## src/rtl/cmd_issuer.sv

```systemverilog
// Serial command issuer: sends a command byte plus little-endian argument bytes, then collects a binary or text reply.
// Optional reply timeout is built in when CMD_TIMEOUT_EN is defined.
module cmd_issuer #(
    parameter int TIMEOUT_CYCLES = 1024
) (
    input  logic        clk,
    input  logic        rst,
    input  logic        req_valid,
    output logic        req_ready,
    input  logic [7:0]  req_cmd,
    input  logic [31:0] req_arg,
    output logic        tx_valid,
    input  logic        tx_ready,
    output logic [7:0]  tx_data,
    input  logic        rx_valid,
    input  logic [7:0]  rx_data,
    output logic        rsp_valid,
    output logic [31:0] rsp_data,
    output logic        rsp_timeout,
    output logic        txt_valid,
    output logic [7:0]  txt_data,
    output logic        busy
);

    // state    | meaning
    // IDLE     | ready for a request
    // SEND_CMD | command byte offered on tx
    // SEND_ARG | argument bytes offered on tx, LSB first
    // WAIT_RSP | collecting rx reply bytes
    // DONE     | one-cycle completion with rsp_valid
    typedef enum logic [2:0] {IDLE, SEND_CMD, SEND_ARG, WAIT_RSP, DONE} state_t;
    typedef enum logic [1:0] {RSP_NONE, RSP_BIN1, RSP_BIN2, RSP_TEXT} rsp_class_t;

    state_t      state;
    logic [7:0]  cmd_q;
    logic [31:0] arg_q;
    logic [2:0]  arg_left;
    logic        lo_seen;
    logic [7:0]  lo_byte;

    function automatic logic [2:0] arg_bytes(input logic [7:0] c);
        case (c)
            "A":           return 3'd2;
            "B":           return 3'd1;
            "O", "M", "r": return 3'd4;
            default:       return 3'd0;
        endcase
    endfunction

    function automatic rsp_class_t rsp_class(input logic [7:0] c);
        case (c)
            "a":           return RSP_BIN2;
            "b", "s", "r": return RSP_BIN1;
            "I", "R":      return RSP_TEXT;
            default:       return RSP_NONE;
        endcase
    endfunction

    if (TIMEOUT_CYCLES < 1) begin : g_bad_cfg
        $error("TIMEOUT_CYCLES must be at least 1");
    end

`ifdef CMD_TIMEOUT_EN
    localparam int TMO_W = (TIMEOUT_CYCLES > 1) ? $clog2(TIMEOUT_CYCLES) : 1;
    localparam logic [TMO_W-1:0] TMO_LOAD = TMO_W'(TIMEOUT_CYCLES - 1);
    logic [TMO_W-1:0] tmo_cnt;
`else
    assign rsp_timeout = 1'b0;
`endif

    assign req_ready = (state == IDLE);
    assign busy      = (state != IDLE);

    always_ff @(posedge clk) begin
        if (rst) begin
            state     <= IDLE;
            tx_valid  <= 1'b0;
            tx_data   <= '0;
            rsp_valid <= 1'b0;
            rsp_data  <= '0;
            txt_valid <= 1'b0;
            txt_data  <= '0;
            cmd_q     <= '0;
            arg_q     <= '0;
            arg_left  <= '0;
            lo_seen   <= 1'b0;
            lo_byte   <= '0;
`ifdef CMD_TIMEOUT_EN
            rsp_timeout <= 1'b0;
            tmo_cnt     <= '0;
`endif
        end else begin
            rsp_valid <= 1'b0;
            txt_valid <= 1'b0;
`ifdef CMD_TIMEOUT_EN
            rsp_timeout <= 1'b0;
`endif
            case (state)
                IDLE: begin
                    if (req_valid) begin
                        cmd_q    <= req_cmd;
                        arg_q    <= req_arg;
                        arg_left <= arg_bytes(req_cmd);
                        tx_valid <= 1'b1;
                        tx_data  <= req_cmd;
                        state    <= SEND_CMD;
                    end
                end
                // arg_left counts argument bytes not yet placed on tx_data
                SEND_CMD, SEND_ARG: begin
                    if (tx_ready) begin
                        if (arg_left == 3'd0) begin
                            tx_valid <= 1'b0;
                            if (rsp_class(cmd_q) == RSP_NONE) begin
                                state     <= DONE;
                                rsp_valid <= 1'b1;
                                rsp_data  <= '0;
                            end else begin
                                state   <= WAIT_RSP;
                                lo_seen <= 1'b0;
`ifdef CMD_TIMEOUT_EN
                                tmo_cnt <= TMO_LOAD;
`endif
                            end
                        end else begin
                            tx_data  <= arg_q[7:0];
                            arg_q    <= arg_q >> 8;
                            arg_left <= arg_left - 3'd1;
                            state    <= SEND_ARG;
                        end
                    end
                end
                WAIT_RSP: begin
                    if (rx_valid && rx_data != 8'hFF) begin
`ifdef CMD_TIMEOUT_EN
                        tmo_cnt <= TMO_LOAD;
`endif
                        case (rsp_class(cmd_q))
                            RSP_BIN1: begin
                                state     <= DONE;
                                rsp_valid <= 1'b1;
                                rsp_data  <= {24'd0, rx_data};
                            end
                            RSP_BIN2: begin
                                if (lo_seen) begin
                                    state     <= DONE;
                                    rsp_valid <= 1'b1;
                                    rsp_data  <= {16'd0, rx_data, lo_byte};
                                end else begin
                                    lo_byte <= rx_data;
                                    lo_seen <= 1'b1;
                                end
                            end
                            RSP_TEXT: begin
                                if (rx_data == 8'h0A) begin
                                    state     <= DONE;
                                    rsp_valid <= 1'b1;
                                    rsp_data  <= '0;
                                end else begin
                                    txt_valid <= 1'b1;
                                    txt_data  <= rx_data;
                                end
                            end
                            default: state <= DONE;
                        endcase
                    end
`ifdef CMD_TIMEOUT_EN
                    else if (tmo_cnt == '0) begin
                        state       <= DONE;
                        rsp_valid   <= 1'b1;
                        rsp_timeout <= 1'b1;
                        rsp_data    <= '0;
                    end else begin
                        tmo_cnt <= tmo_cnt - 1'b1;
                    end
`endif
                end
                DONE:    state <= IDLE;
                default: state <= IDLE;
            endcase
        end
    end

endmodule

```

## config.mk

```make
export PLATFORM = asap7
export DESIGN_NAME = cmd_issuer
export DESIGN_NICKNAME = d
export VERILOG_FILES = /design/src/rtl/cmd_issuer.sv
export SDC_FILE = /design/constraint.sdc
export NUM_CORES = 1
export LEC_CHECK = 0
export ABC_AREA = 0
export BUFFER_PORTS_ARGS = -buffer_cell BUFx2_ASAP7_75t_R
export CORE_MARGIN = 2.5
export CORE_UTILIZATION = 39
export CORNER = BC
export CTS_BUF_LIST = BUFx2_ASAP7_75t_R BUFx4_ASAP7_75t_R BUFx8_ASAP7_75t_R
export CTS_CLUSTER_DIAMETER = 10
export CTS_CLUSTER_SIZE = 25
export DETAILED_ROUTE_END_ITERATION = 8
export PLACE_DENSITY_LB_ADDON = 0.2
export SYNTH_ARGS = -nofsm -noshare
export SYNTH_HDL_FRONTEND = slang
export SYNTH_SLANG_ARGS = --single-unit
```

## constraint.sdc

```tcl
# times in ps, capacitances in fF
create_clock -name clk -period 380 [get_ports clk]
set_input_delay 38 -clock clk [delete_from_list [all_inputs] [get_ports clk]]
set_output_delay 38 -clock clk [all_outputs]
set_load 10 [all_outputs]
```

Yosys cells after proc, flatten, opt, wreduce, memory -nomap -nowiden

Index checks and enable logic that the tools add are counted.

Add/sub/neg operators: 1
Equal/unequal tests: 30
Reductions and logical operators: 20
Bitwise operators: 5
Multiplexer cells: 57

Operators by type and width:

| operator                                                               | count |
|---|---|
| 32-bit 2-to-1 mux                                                      | 9 |
| 32-bit one-hot mux with 2 select lines                                 | 2 |
| 32-bit one-hot mux with 3 select lines                                 | 1 |
| 8-bit by 7-bit equality test with 1-bit output (second input constant) | 11 |
| 3-bit 2-to-1 mux                                                       | 10 |
| 8-bit 2-to-1 mux                                                       | 3 |
| 3-bit one-hot mux with 3 select lines                                  | 2 |
| 8-bit one-hot mux with 2 select lines                                  | 1 |
| 4-bit AND reduction                                                    | 4 |
| 1-bit 2-to-1 mux                                                       | 15 |
| 2-bit 2-to-1 mux                                                       | 7 |
| 2-bit inequality test (second input constant)                          | 7 |
| 3-bit one-hot mux with 2 select lines                                  | 2 |
| 8-bit by 4-bit equality test with 1-bit output (second input constant) | 1 |
| 8-bit inequality test (second input constant)                          | 1 |
| 8-bit AND reduction                                                    | 1 |
| 3-bit by 2-bit equality test with 1-bit output (second input constant) | 2 |
| 3-bit zero test                                                        | 2 |
| 3-bit inequality test (second input constant)                          | 2 |
| 1-bit one-hot mux with 2 select lines                                  | 3 |
| 2-bit one-hot mux with 3 select lines                                  | 1 |
| 6-bit AND reduction                                                    | 1 |
| 3-bit OR reduction                                                     | 2 |
| 1-bit inverter                                                         | 5 |
| other kinds (15)                                                       | 18 |

Bits of input ports: 53
Register bits after elaboration: 106
Word-level logic and storage cells: 125
Output and inout port bits: 54

Depth between registers and ports, before layout

Gate-level depths: netlist of run 1.

Depth after elaboration: 12
Mapped depth: 9
Gate-level depth less buffers: 7

Worst setup path before layout of run 1

No wires, ideal clock.

Kind: register to register
Start: reg state[2]
End: reg state[1]
Slack: 147.7 ps
Arrival time: 216.9 ps
Stages on the path, launching flop included: 10
Library setup time: 15.4 ps
Clock period less this slack: 232.3 ps
Data required time: 364.6 ps
Buffers on the path: 2
Cell sequence: DFFHQNx1 BUFx6f AND3x1 BUFx3 INVx1 OAI22x1 AO21x1 AO21x1 OR4x1 NAND2x1

Word-level cells in the longest chain between the ends: 4
Elaborated cells between the ends (all ways): 12
Classes of those cells: eq/ne: 8; mux: 1; reduce/logical: 3

RTL lines:

| item                                                                                                             | line | text |
|---|---|---|
| start: declaration                                                                                               | 34   | `state_t state;` |
| start signal: assignment                                                                                         | 76   | `state <= IDLE;` |
| start signal: assignment                                                                                         | 106  | `state <= SEND_CMD;` |
| start signal: assignment                                                                                         | 115  | `state <= DONE;` |
| 3-bit by 1-bit equality test with 1-bit output or 3-bit by 2-bit equality test with 1-bit output (tied branches) | 98   | `case (state)` |
| 2-bit OR reduction                                                                                               | 98   |  |
| 2-bit inequality test (no source line)                                                                           | n/a  |  |
| 5-bit AND reduction (no source line)                                                                             | n/a  |  |

Parallel ways exist; a longest one is shown, timed or not.
A chain may end at the register's enable or synchronous reset.

Final worst setup path of run 1

Start: reg state[1]
End: reg arg_q[20]

Word-level cells in the longest chain between the ends: 4
Elaborated cells between the ends (all ways): 10
Classes of those cells: eq/ne: 5; mux: 1; reduce/logical: 4

RTL lines:

| item                                                                                                             | line | text |
|---|---|---|
| 3-bit by 1-bit equality test with 1-bit output or 3-bit by 2-bit equality test with 1-bit output (tied branches) | 98   |  |
| 2-bit OR reduction                                                                                               | 98   |  |
| 2-bit inequality test (no source line) or 2-bit nonzero test (tied branches)                                     | n/a  |  |
| 4-bit AND reduction (no source line)                                                                             | n/a  |  |
| end signal: assignment                                                                                           | 102  | `arg_q <= req_arg;` |
| end signal: assignment                                                                                           | 127  | `arg_q <= arg_q >> 8;` |
| end: declaration                                                                                                 | 36   | `logic [31:0] arg_q;` |

Parallel ways exist; a longest one is shown, timed or not.

==> results of run 1 <==
## metal layers
metal	GRT usage (%)	up-vias
M6	0	0
M2	13.5	2606
M1	-	1911
M4	2.97	77
M5	2.68	0
M7	0	-
M3	9.55	290
## worst max-delay path, stage by stage, from the launching register on
cell and delay (ps):
DFFHQNx1 57, XOR2x2 41, AND3x4 27, NOR3x1 58, OA211x2 59, AOI211x1 11
## layout by cell type, fill, tap and decap left out, types with 3 or more instances in the layout
cell and instances:
DFFHQNx1 90, BUFx2 89, INVx1 70, OA211x2 66, NAND2x1 54, AOI211x1 34, AO21x1 24, AND2x2 23
AND3x1 21, TIELOx1 17, OA21x2 13, AO32x1 10, BUFx4 9, AND4x1 7, AO221x2 7, OR4x1 6
NOR2x1 6, OR3x1 5, AOI21x1 4, INVx4 4, BUFx3 4, INVx2 3
## power by group through the flow
| stage | Sequential, mW | Clock [mW] | Combinational, mW |
|---|---|---|---|
| CTS | 0.558 | 0.201 | 0.723 |
| floorplan | 0.555 | 0 | 0.670 |
| detailed placement | 0.573 | 0 | 0.722 |
| global placement | 0.574 | 0 | 0.717 |
| global route | 0.563 | 0.212 | 0.756 |
| finish | 0.558 | 0.198 | 0.721 |
## state kept, by name, indices dropped and copies added, names as in the netlist
| register | count |
|---|---|
| arg_left | 3 |
| arg_q | 32 |
| cmd_q | 8 |
| lo_byte | 8 |
| lo_seen | 1 |
| rsp_data | 16 |
| rsp_valid | 1 |
| state | 3 |
| tx_data | 8 |
| tx_valid | 1 |
| txt_data | 8 |
| txt_valid | 1 |
## per-stage QoR
stage / total power [mW] / hold WS, ps
after floorplan: 1.23 / 38.2
after global placement: 1.29 / 39.4
after detailed placement: 1.29 / 39.3
after CTS: 1.48 / 6.76
after global routing: 1.53 / 5.83
final: 1.48 / 8.43
## path summary, 6_finish.rpt
path / end / slack, ps
worst max register to register: arg_q[20] / 105
worst min-delay path: cmd_q[7] / 8
worst max-delay path: arg_q[20] / 105
worst min register to register: arg_q[0] / 40
## final cells by class
| class | instances | area share, % |
|---|---|---|
| Clock inverter | 7 | 0.724 |
| Tie cell | 17 | 0.998 |
| Multi-Input combinational cell | 299 | 44.8 |
| Inverter | 71 | 4.19 |
| Sequential cell | 90 | 35.2 |
| Timing Repair Buffer | 93 | 9.18 |
| Tap cell | 94 | 3.68 |
| Clock buffer | 9 | 1.23 |
## logic make-up after synthesis
logic type	Yosys count	share of synthesized area, %
AOI/OAI and AO/OA	166	31.3
xor gates and xnor gates	1	0.239
buffers and inverters	125	11.0
DFF	90	39.2
other	1	0.0653
and+or+nand+nor	132	18.2
==> impl_metrics.json, run 1 <==
{
  "yosys_warnings": 1,
  "cts_sinks": 90,
  "hpwl_mm": 1.21,
  "clk_pin_slew_worst_paths_ps": 21,
  "worstPathRequired_ps": 417,
  "top_layer": "M5",
  "track_usage_pct": 5.80,
  "drt-initial-drc-count": 129,
  "drc": 0,
  "grt_max_degree": 40,
  "synth_area_um2": 67.0,
  "rows": 47,
  "gp_congestion": 0.548,
  "ys.flop_type": "DFFHQNx1",
  "yosysMostFrequentCell": "DFFHQNx1",
  "tightest_slew_ps": 147,
  "antenna_cells": 0,
  "relSlewSlack_pct": 54.2,
  "power_leakage_nw": 42.1,
  "port_buffers": 89,
  "hold_violations": 0,
  "synth_area_per_cell_um2": 0.130,
  "grt_pass1_wl_mm": 2.40,
  "hp-class": "input port to register",
  "cap_violations": 0,
  "seq_power_share_pct": 37.8,
  "startpoint": "state[1]",
  "drive_gt1_share_pct": 39.1,
  "grt-ovfl-total": 0,
  "yosysTopAreaCell": "DFFHQNx1",
  "htreeDepth": 3,
  "cts_made_buffers": 9,
  "core_um2": 166,
  "die_w_um": 18.1,
  "netlist_top_cells_count": "DFFHQNx1 (90), INVx1 (70), OA211x2 (66)",
  "hp-start": "req_cmd[7]",
  "cts_setup_buffers": 0,
  "p_switching_uw": 628,
  "rsz0062_at_grt": "no",
  "finClkSkew_ps": 3.17,
  "root_buffer": "BUFx4",
  "ff_latch_area_um2": 26.2,
  "ios": 107,
  "wl_m4_um": 179,
  "syn_to_final_growth_pct": 11.2,
  "dp.cells": 664,
  "p_int_uw": 849,
  "layoutNonFillerInstCount": 680,
  "clk_path_buf_depth": 2,
  "multi_input_area_um2": 33.4,
  "slew_viol_final": 0,
  "wl_mm": 1.58,
  "timing.setup.tns_ps": 0,
  "fmaxAchievable_ghz": 3.64,
  "yosysUniqueCellTypes": 37,
  "initial_utilization_pct": 40.4,
  "critPathLaunchType": "register",
  "power.switching_fraction_pct": 42.5,
  "critPathKind": "register to register",
  "die_h_um": 18.1,
  "min_delay_path_depth": 2,
  "fill_cells": 900,
  "clk_latency_ps": 50,
  "utilization_pct": 44.9,
  "ant_nets": 0,
  "cp_max_fo": 35,
  "m2_length_um": 653,
  "netlist.area_leader.share_pct": 39.2,
  "worst_slack_ps": 105,
  "status": "finished clean",
  "placed_area_um2": 73.1,
  "syn_inst": 515,
  "end_kind": "register",
  "yosys-top-cells-area": "DFFHQNx1 (39%), OA211x2 (11%), AOI211x1 (8.9%)",
  "async_flop_share_pct": 0,
  "wl_m3_um": 637,
  "vias": 4884,
  "post_cts_resized": 0,
  "power_frac_comb_pct": 48.8,
  "ir_worst_vdd_mv": 4.78,
  "arrival_ps": 311,
  "reg2reg_depth": 5,
  "pwr_density_cell_nw_per_um2": 19800,
  "place_ws_ps": 110,
  "cts_tree": "done",
  "final-setup-viol-count": 0,
  "dr.pass1.iters": 4,
  "nets": 634,
  "timing.rr.start": "state[1]",
  "seq_area_frac_synth_pct": 39.2,
  "die_area_um2": 328,
  "p_clk_share_pct": 13.4,
  "fin_crit_sh_pct": 72.3,
  "wire_per_inst_um": 2.32,
  "fin_crit_ps": 275,
  "grt_pass1_vias": 4443,
  "ys_ff_latch": 90,
  "design_area_um2": 74.5,
  "vias_per_cell": 7.18,
  "ctsHoldBuffers": 0
}
Power figures use the tool's default switching activity.
==> inputs of run 2 (changes only) <==
==> constraint.sdc (replaced) <==
# times in ps, capacitances in fF
create_clock -name clk -period 245 [get_ports clk]
set_input_delay 24.5 -clock clk [delete_from_list [all_inputs] [get_ports clk]]
set_output_delay 24.5 -clock clk [all_outputs]
set_load 10 [all_outputs]
==> run 2 against run 1 <==
Critical path depth increased by 1. Largest power group unchanged. Final cell count increased by 4.9%. First-iteration DRC count increased by 76%. Routed wire length increased by 0.63%. Register-to-register slack got worse by 96 ps.
==> impl_metrics.json, run 2 (synthesized netlist as in run 1, its figures left out) <==
{
  "clk_pin_slew_worst_paths_ps": 18,
  "final-setup-viol-count": 0,
  "grt_max_degree": 54,
  "wire_per_inst_um": 2.22,
  "timing.rr.start": "state[1]",
  "track_usage_pct": 5.80,
  "worstPathRequired_ps": 281,
  "status": "finished clean",
  "nets": 669,
  "reg2reg_to": "arg_q[22]",
  "cp.depth": 6,
  "gp_congestion": 0.553,
  "fin_crit_sh_pct": 96.0,
  "initial_utilization_pct": 40.4,
  "cts_setup_buffers": 0,
  "pwr_density_cell_nw_per_um2": 30200,
  "end_kind": "register",
  "grt_pass1_wl_mm": 2.44,
  "layout_commonest_cell": "BUFx2",
  "slew_viol_final": 0,
  "drive_gt1_share_pct": 42.3,
  "power_leakage_nw": 44.8,
  "hp-class": "input port to register",
  "cts_made_buffers": 9,
  "total_power_mw": 2.34,
  "clk_path_buf_depth": 2,
  "cpLargestDelayFamily": "flip-flops",
  "cts_tree": "done",
  "ios": 107,
  "slowest_delay_ps": 56,
  "htreeDepth": 3,
  "cts_sinks": 90,
  "fin_crit_ps": 235,
  "ff2ff_setup_slack_ps": 10,
  "worst_slack_ps": 9.77,
  "syn_to_final_growth_pct": 15.7,
  "hp-start": "rx_data[5]",
  "reg2reg_depth": 6,
  "ir_worst_vdd_mv": 5.62,
  "antenna_cells": 0,
  "die_w_um": 18.1,
  "vias": 4935,
  "arrival_ps": 271,
  "top_register": "arg_q",
  "cap_violations": 0,
  "die_h_um": 18.1,
  "root_buffer": "BUFx4",
  "grt-ovfl-total": 0,
  "worstPathCellList": "XOR2x2 > AND3x4 > NOR3x1 > BUFx3 > OA211x2 > AOI211x1",
  "grt_pass1_vias": 4581,
  "timing.setup.tns_ps": 0,
  "largest_reg_flops": 32,
  "startpoint": "state[1]",
  "ant_nets": 0,
  "drt-initial-drc-count": 227,
  "die_area_um2": 328,
  "hold_violations": 0,
  "tightest_slew_ps": 78.6,
  "rows": 47,
  "wl_mm": 1.59,
  "layout_common_cells": "BUFx2 (114), DFFHQNx1 (90), INVx1 (70)",
  "cp-endpoint": "arg_q[22]",
  "rsz0062_at_grt": "no",
  "fmaxAchievable_ghz": 4.25,
  "place_ws_ps": 13.5,
  "cpMaxStageDelayCell": "DFFHQNx1",
  "cp_max_fo": 35,
  "clk_latency_ps": 48,
  "design_area_um2": 77.5,
  "timing.hold.ws_ps": 3.44,
  "hpwl_mm": 1.20,
  "critPathLaunchType": "register",
  "core_um2": 166,
  "biggestRegsByFlops": "arg_q x32, rsp_data x16",
  "dr.pass1.iters": 5,
  "cp.buffers_inverters": 1,
  "drc": 0,
  "fill_cells": 843,
  "placed_area_um2": 74.3,
  "vias_per_cell": 6.92,
  "port_buffers": 89,
  "relSlewSlack_pct": 75.4,
  "critPathKind": "register to register",
  "finClkSkew_ps": 2.56
}
run 2: area by class of cell:
type | count | area (µm²) | share of cell area, %
tie | 17 | 0.744 | 0.959
timing repair buffer | 128 | 9.78 | 12.6
tap | 94 | 2.74 | 3.54
sequential | 90 | 26.2 | 33.9
clock inverter | 2 | 0.160 | 0.207
inverter | 71 | 3.12 | 4.03
multi-input combinational | 299 | 33.4 | 43.1
clock buffer | 12 | 1.34 | 1.73
run 2: how the worst min path moves through the flow:
stage / end / cells after the start / slack [ps]
6_report: txt_data[5] / 2 / 3
5_1_grt: txt_data[5] / 2 / 1
4_1_cts: txt_data[2] / 2 / 0.05
3_5_place_dp: arg_q[15] / 1 / 39
3_3_place_gp: arg_q[7] / 1 / 39
2_1_floorplan: state[1] / 2 / 29
run 2: worst register-to-register path, delay by kind of cell (launching register included):
| family | cells | stage delay, ps |
|---|---|---|
| XOR/XNOR | 1 | 42 |
| flip-flops | 1 | 56 |
| buffers and inverters | 1 | 28 |
| AND/OR/NAND/NOR | 2 | 38 |
| AO/OA/AOI/OAI | 2 | 59 |
run 2: power by group:
part	switching, mW	total [mW]	internal, mW	leakage, nW
clock network	0.182	0.317	0.134	1.15
registers	0.0827	0.854	0.771	14.7
logic	0.699	1.17	0.471	29.0
total	0.964	2.34	1.38	44.8
run 2: timing repair:
item / in CTS / in global routing
endpoints found under the hold margin: 25 / 12
gates resized for setup: 0 / 0
hold buffers: 17 / 7
run 2: per-stage QoR:
step | instances | util [%]
after detailed placement | 675 | 44.8
after floorplan | 531 | -
final | 713 | 46.7
after global placement | 675 | 44.8
after CTS | 706 | 46.4
after global routing | 713 | 46.7
run 2: routing by layer:
metal | routed length [µm] | share of wire, % | track usage, %
M2 | 650 | 41 | 13.0
M3 | 656 | 41 | 9.91
M4 | 171 | 11 | 2.97
M5 | 108 | 6.8 | 2.72
M6 | 0 | 0 | 0
M7 | 0 | 0 | 0
==> inputs of run 3 (changes only) <==
--- a/config.mk
+++ b/config.mk
@@ -7,6 +7,8 @@
 export LEC_CHECK = 0
 export ABC_AREA = 0
 export BUFFER_PORTS_ARGS = -buffer_cell BUFx2_ASAP7_75t_R
+export CELL_PAD_IN_SITES_DETAIL_PLACEMENT = 1
+export CELL_PAD_IN_SITES_GLOBAL_PLACEMENT = 1
 export CORE_MARGIN = 2.5
 export CORE_UTILIZATION = 39
 export CORNER = BC
==> run 3 against run 2 <==
Die area unchanged. Clock power fell by 4%. Worst setup slack improved by 0.76 ps. Worst hold slack got worse by 0.83 ps. Fmax increased by 0.32%. Total power rose by 0.58%. Sequential power barely moved. Sequential share of layout area fell by 0.076 points. Critical endpoint is now rsp_data[15]. Largest cell class unchanged.
==> impl_metrics.json, run 3 (synthesized netlist as in run 1, its figures left out) <==
{
  "cp_max_fo": 15,
  "status": "finished clean",
  "grt_pass1_wl_mm": 2.62,
  "vias": 5067,
  "layout_common_cells": "BUFx2 (113), DFFHQNx1 (90), INVx1 (70)",
  "initial_utilization_pct": 40.4,
  "hpwl_mm": 1.30,
  "htreeDepth": 3,
  "drc": 0,
  "dr.pass1.iters": 4,
  "cap_violations": 0,
  "use_m4_pct": 3.73,
  "grt_max_degree": 52,
  "finClkSkew_ps": 3.13,
  "die_h_um": 18.1,
  "cts_made_buffers": 9,
  "groute.layer.m2.usage_pct": 13.8,
  "fin_crit_sh_pct": 95.7,
  "clk_path_buf_depth": 2,
  "biggestRegsByFlops": "arg_q x32, rsp_data x16",
  "fmaxAchievable_ghz": 4.26,
  "ant_nets": 0,
  "fill_cells": 1120,
  "design_area_um2": 77.7,
  "root_buffer": "BUFx4",
  "top_register": "arg_q",
  "track_usage_pct": 6.34,
  "nets": 673,
  "grt_pass1_vias": 4882,
  "port_buffers": 89,
  "largest_reg_flops": 32,
  "end_kind": "register",
  "rsz0062_at_grt": "no",
  "power_leakage_nw": 44.9,
  "wl_mm": 1.71,
  "timing.setup.tns_ps": 0,
  "gp_congestion": 0.548,
  "rows": 47,
  "drive_gt1_share_pct": 42.7,
  "relSlewSlack_pct": 61.3,
  "hp-class": "input port to register",
  "die_w_um": 18.1,
  "core_um2": 166,
  "top_usage_layer": "M2",
  "critPathKind": "register to register",
  "tightest_slew_ps": 124,
  "drt-initial-drc-count": 127,
  "grt-ovfl-total": 0,
  "cts_sinks": 90,
  "critPathLaunchType": "register",
  "vias_per_cell": 7.07,
  "fin_crit_ps": 234,
  "layout_commonest_cell": "BUFx2",
  "clk_latency_ps": 49,
  "die_area_um2": 328,
  "clk_pin_slew_worst_paths_ps": 19,
  "ios": 107,
  "final-setup-viol-count": 0,
  "wire_per_inst_um": 2.39,
  "antenna_cells": 0,
  "worstPathRequired_ps": 286,
  "cts_setup_buffers": 0,
  "hold_violations": 0,
  "arrival_ps": 276,
  "pwr_density_cell_nw_per_um2": 30300,
  "placed_area_um2": 74.6,
  "grt_use_m3_pct": 11.2,
  "ir_worst_vdd_mv": 6.17,
  "syn_to_final_growth_pct": 16.0,
  "cts_tree": "done",
  "slew_viol_final": 0
}
run 3: cell count changes in the layout (fill, tap and decap cells not counted):
cell,before,now
INVx2,1,2
BUFx3,11,17
BUFx2,114,113
INVx3,1,2
BUFx6f,4,3
INVx4,1,0
BUFx8,2,1
run 3: final timing paths:
path,from,endpoint,slack (ps),cells past startpoint
worst max-delay path,cmd_q[2],rsp_data[15],11,8
worst max register to register,cmd_q[2],rsp_data[15],11,8
worst min-delay path,rx_data[3],lo_byte[3],3,2
worst min register to register,arg_q[15],arg_q[15],39,1
run 3: layout make-up:
type	count	area, µm²	area share (%)
Multi-Input combinational cell	299	33.4	43.0
Sequential cell	90	26.2	33.8
Timing Repair Buffer	132	10.1	13.0
Inverter	71	3.12	4.02
Tap cell	94	2.74	3.53
Clock buffer	11	1.17	1.50
Tie cell	17	0.744	0.957
Clock inverter	3	0.204	0.263
run 3: metal layers:
| layer | wire, µm | up-vias |
|---|---|---|
| M1 | - | 1987 |
| M2 | 668 | 2749 |
| M3 | 740 | 267 |
| M4 | 217 | 64 |
| M5 | 87 | 0 |
| M6 | 0 | 0 |
| M7 | 0 | - |
run 3: power breakdown:
group | internal (mW) | total [mW] | leakage, nW | switching, mW
clock | 0.117 | 0.304 | 1.01 | 0.187
sequential | 0.771 | 0.854 | 14.7 | 0.0829
combinational | 0.487 | 1.20 | 29.3 | 0.710
total | 1.37 | 2.35 | 44.9 | 0.980
run 3: worst max-delay path: stages (launching register included):
cell	delay [ps]
DFFHQNx1	51
AND2x2	20
AND3x1	24
AO32x1	26
NAND2x1	13
AOI22x1	38
BUFx3	24
AND2x2	15
OA21x2	15
run 3: per-stage QoR:
stage                     hold WS [ps]  power, mW  std cells  setup WS [ps]  utilization, %
after floorplan                   29.3       1.90        531           12.7               -
after global placement            39.3       2.06        680           14.8            45.0
after detailed placement          39.4       2.07        680           8.60            45.0
after CTS                       0.0577       2.37        713           12.2            46.7
after global routing            -0.538       2.44        717           2.01            46.8
final                             2.61       2.35        717           10.5            46.8
run 3: repair_timing:
| action | CTS | global route |
|---|---|---|
| gates resized for setup | 0 | 0 |
| endpoints found under the hold margin | 22 | 5 |
| hold buffers | 19 | 4 |
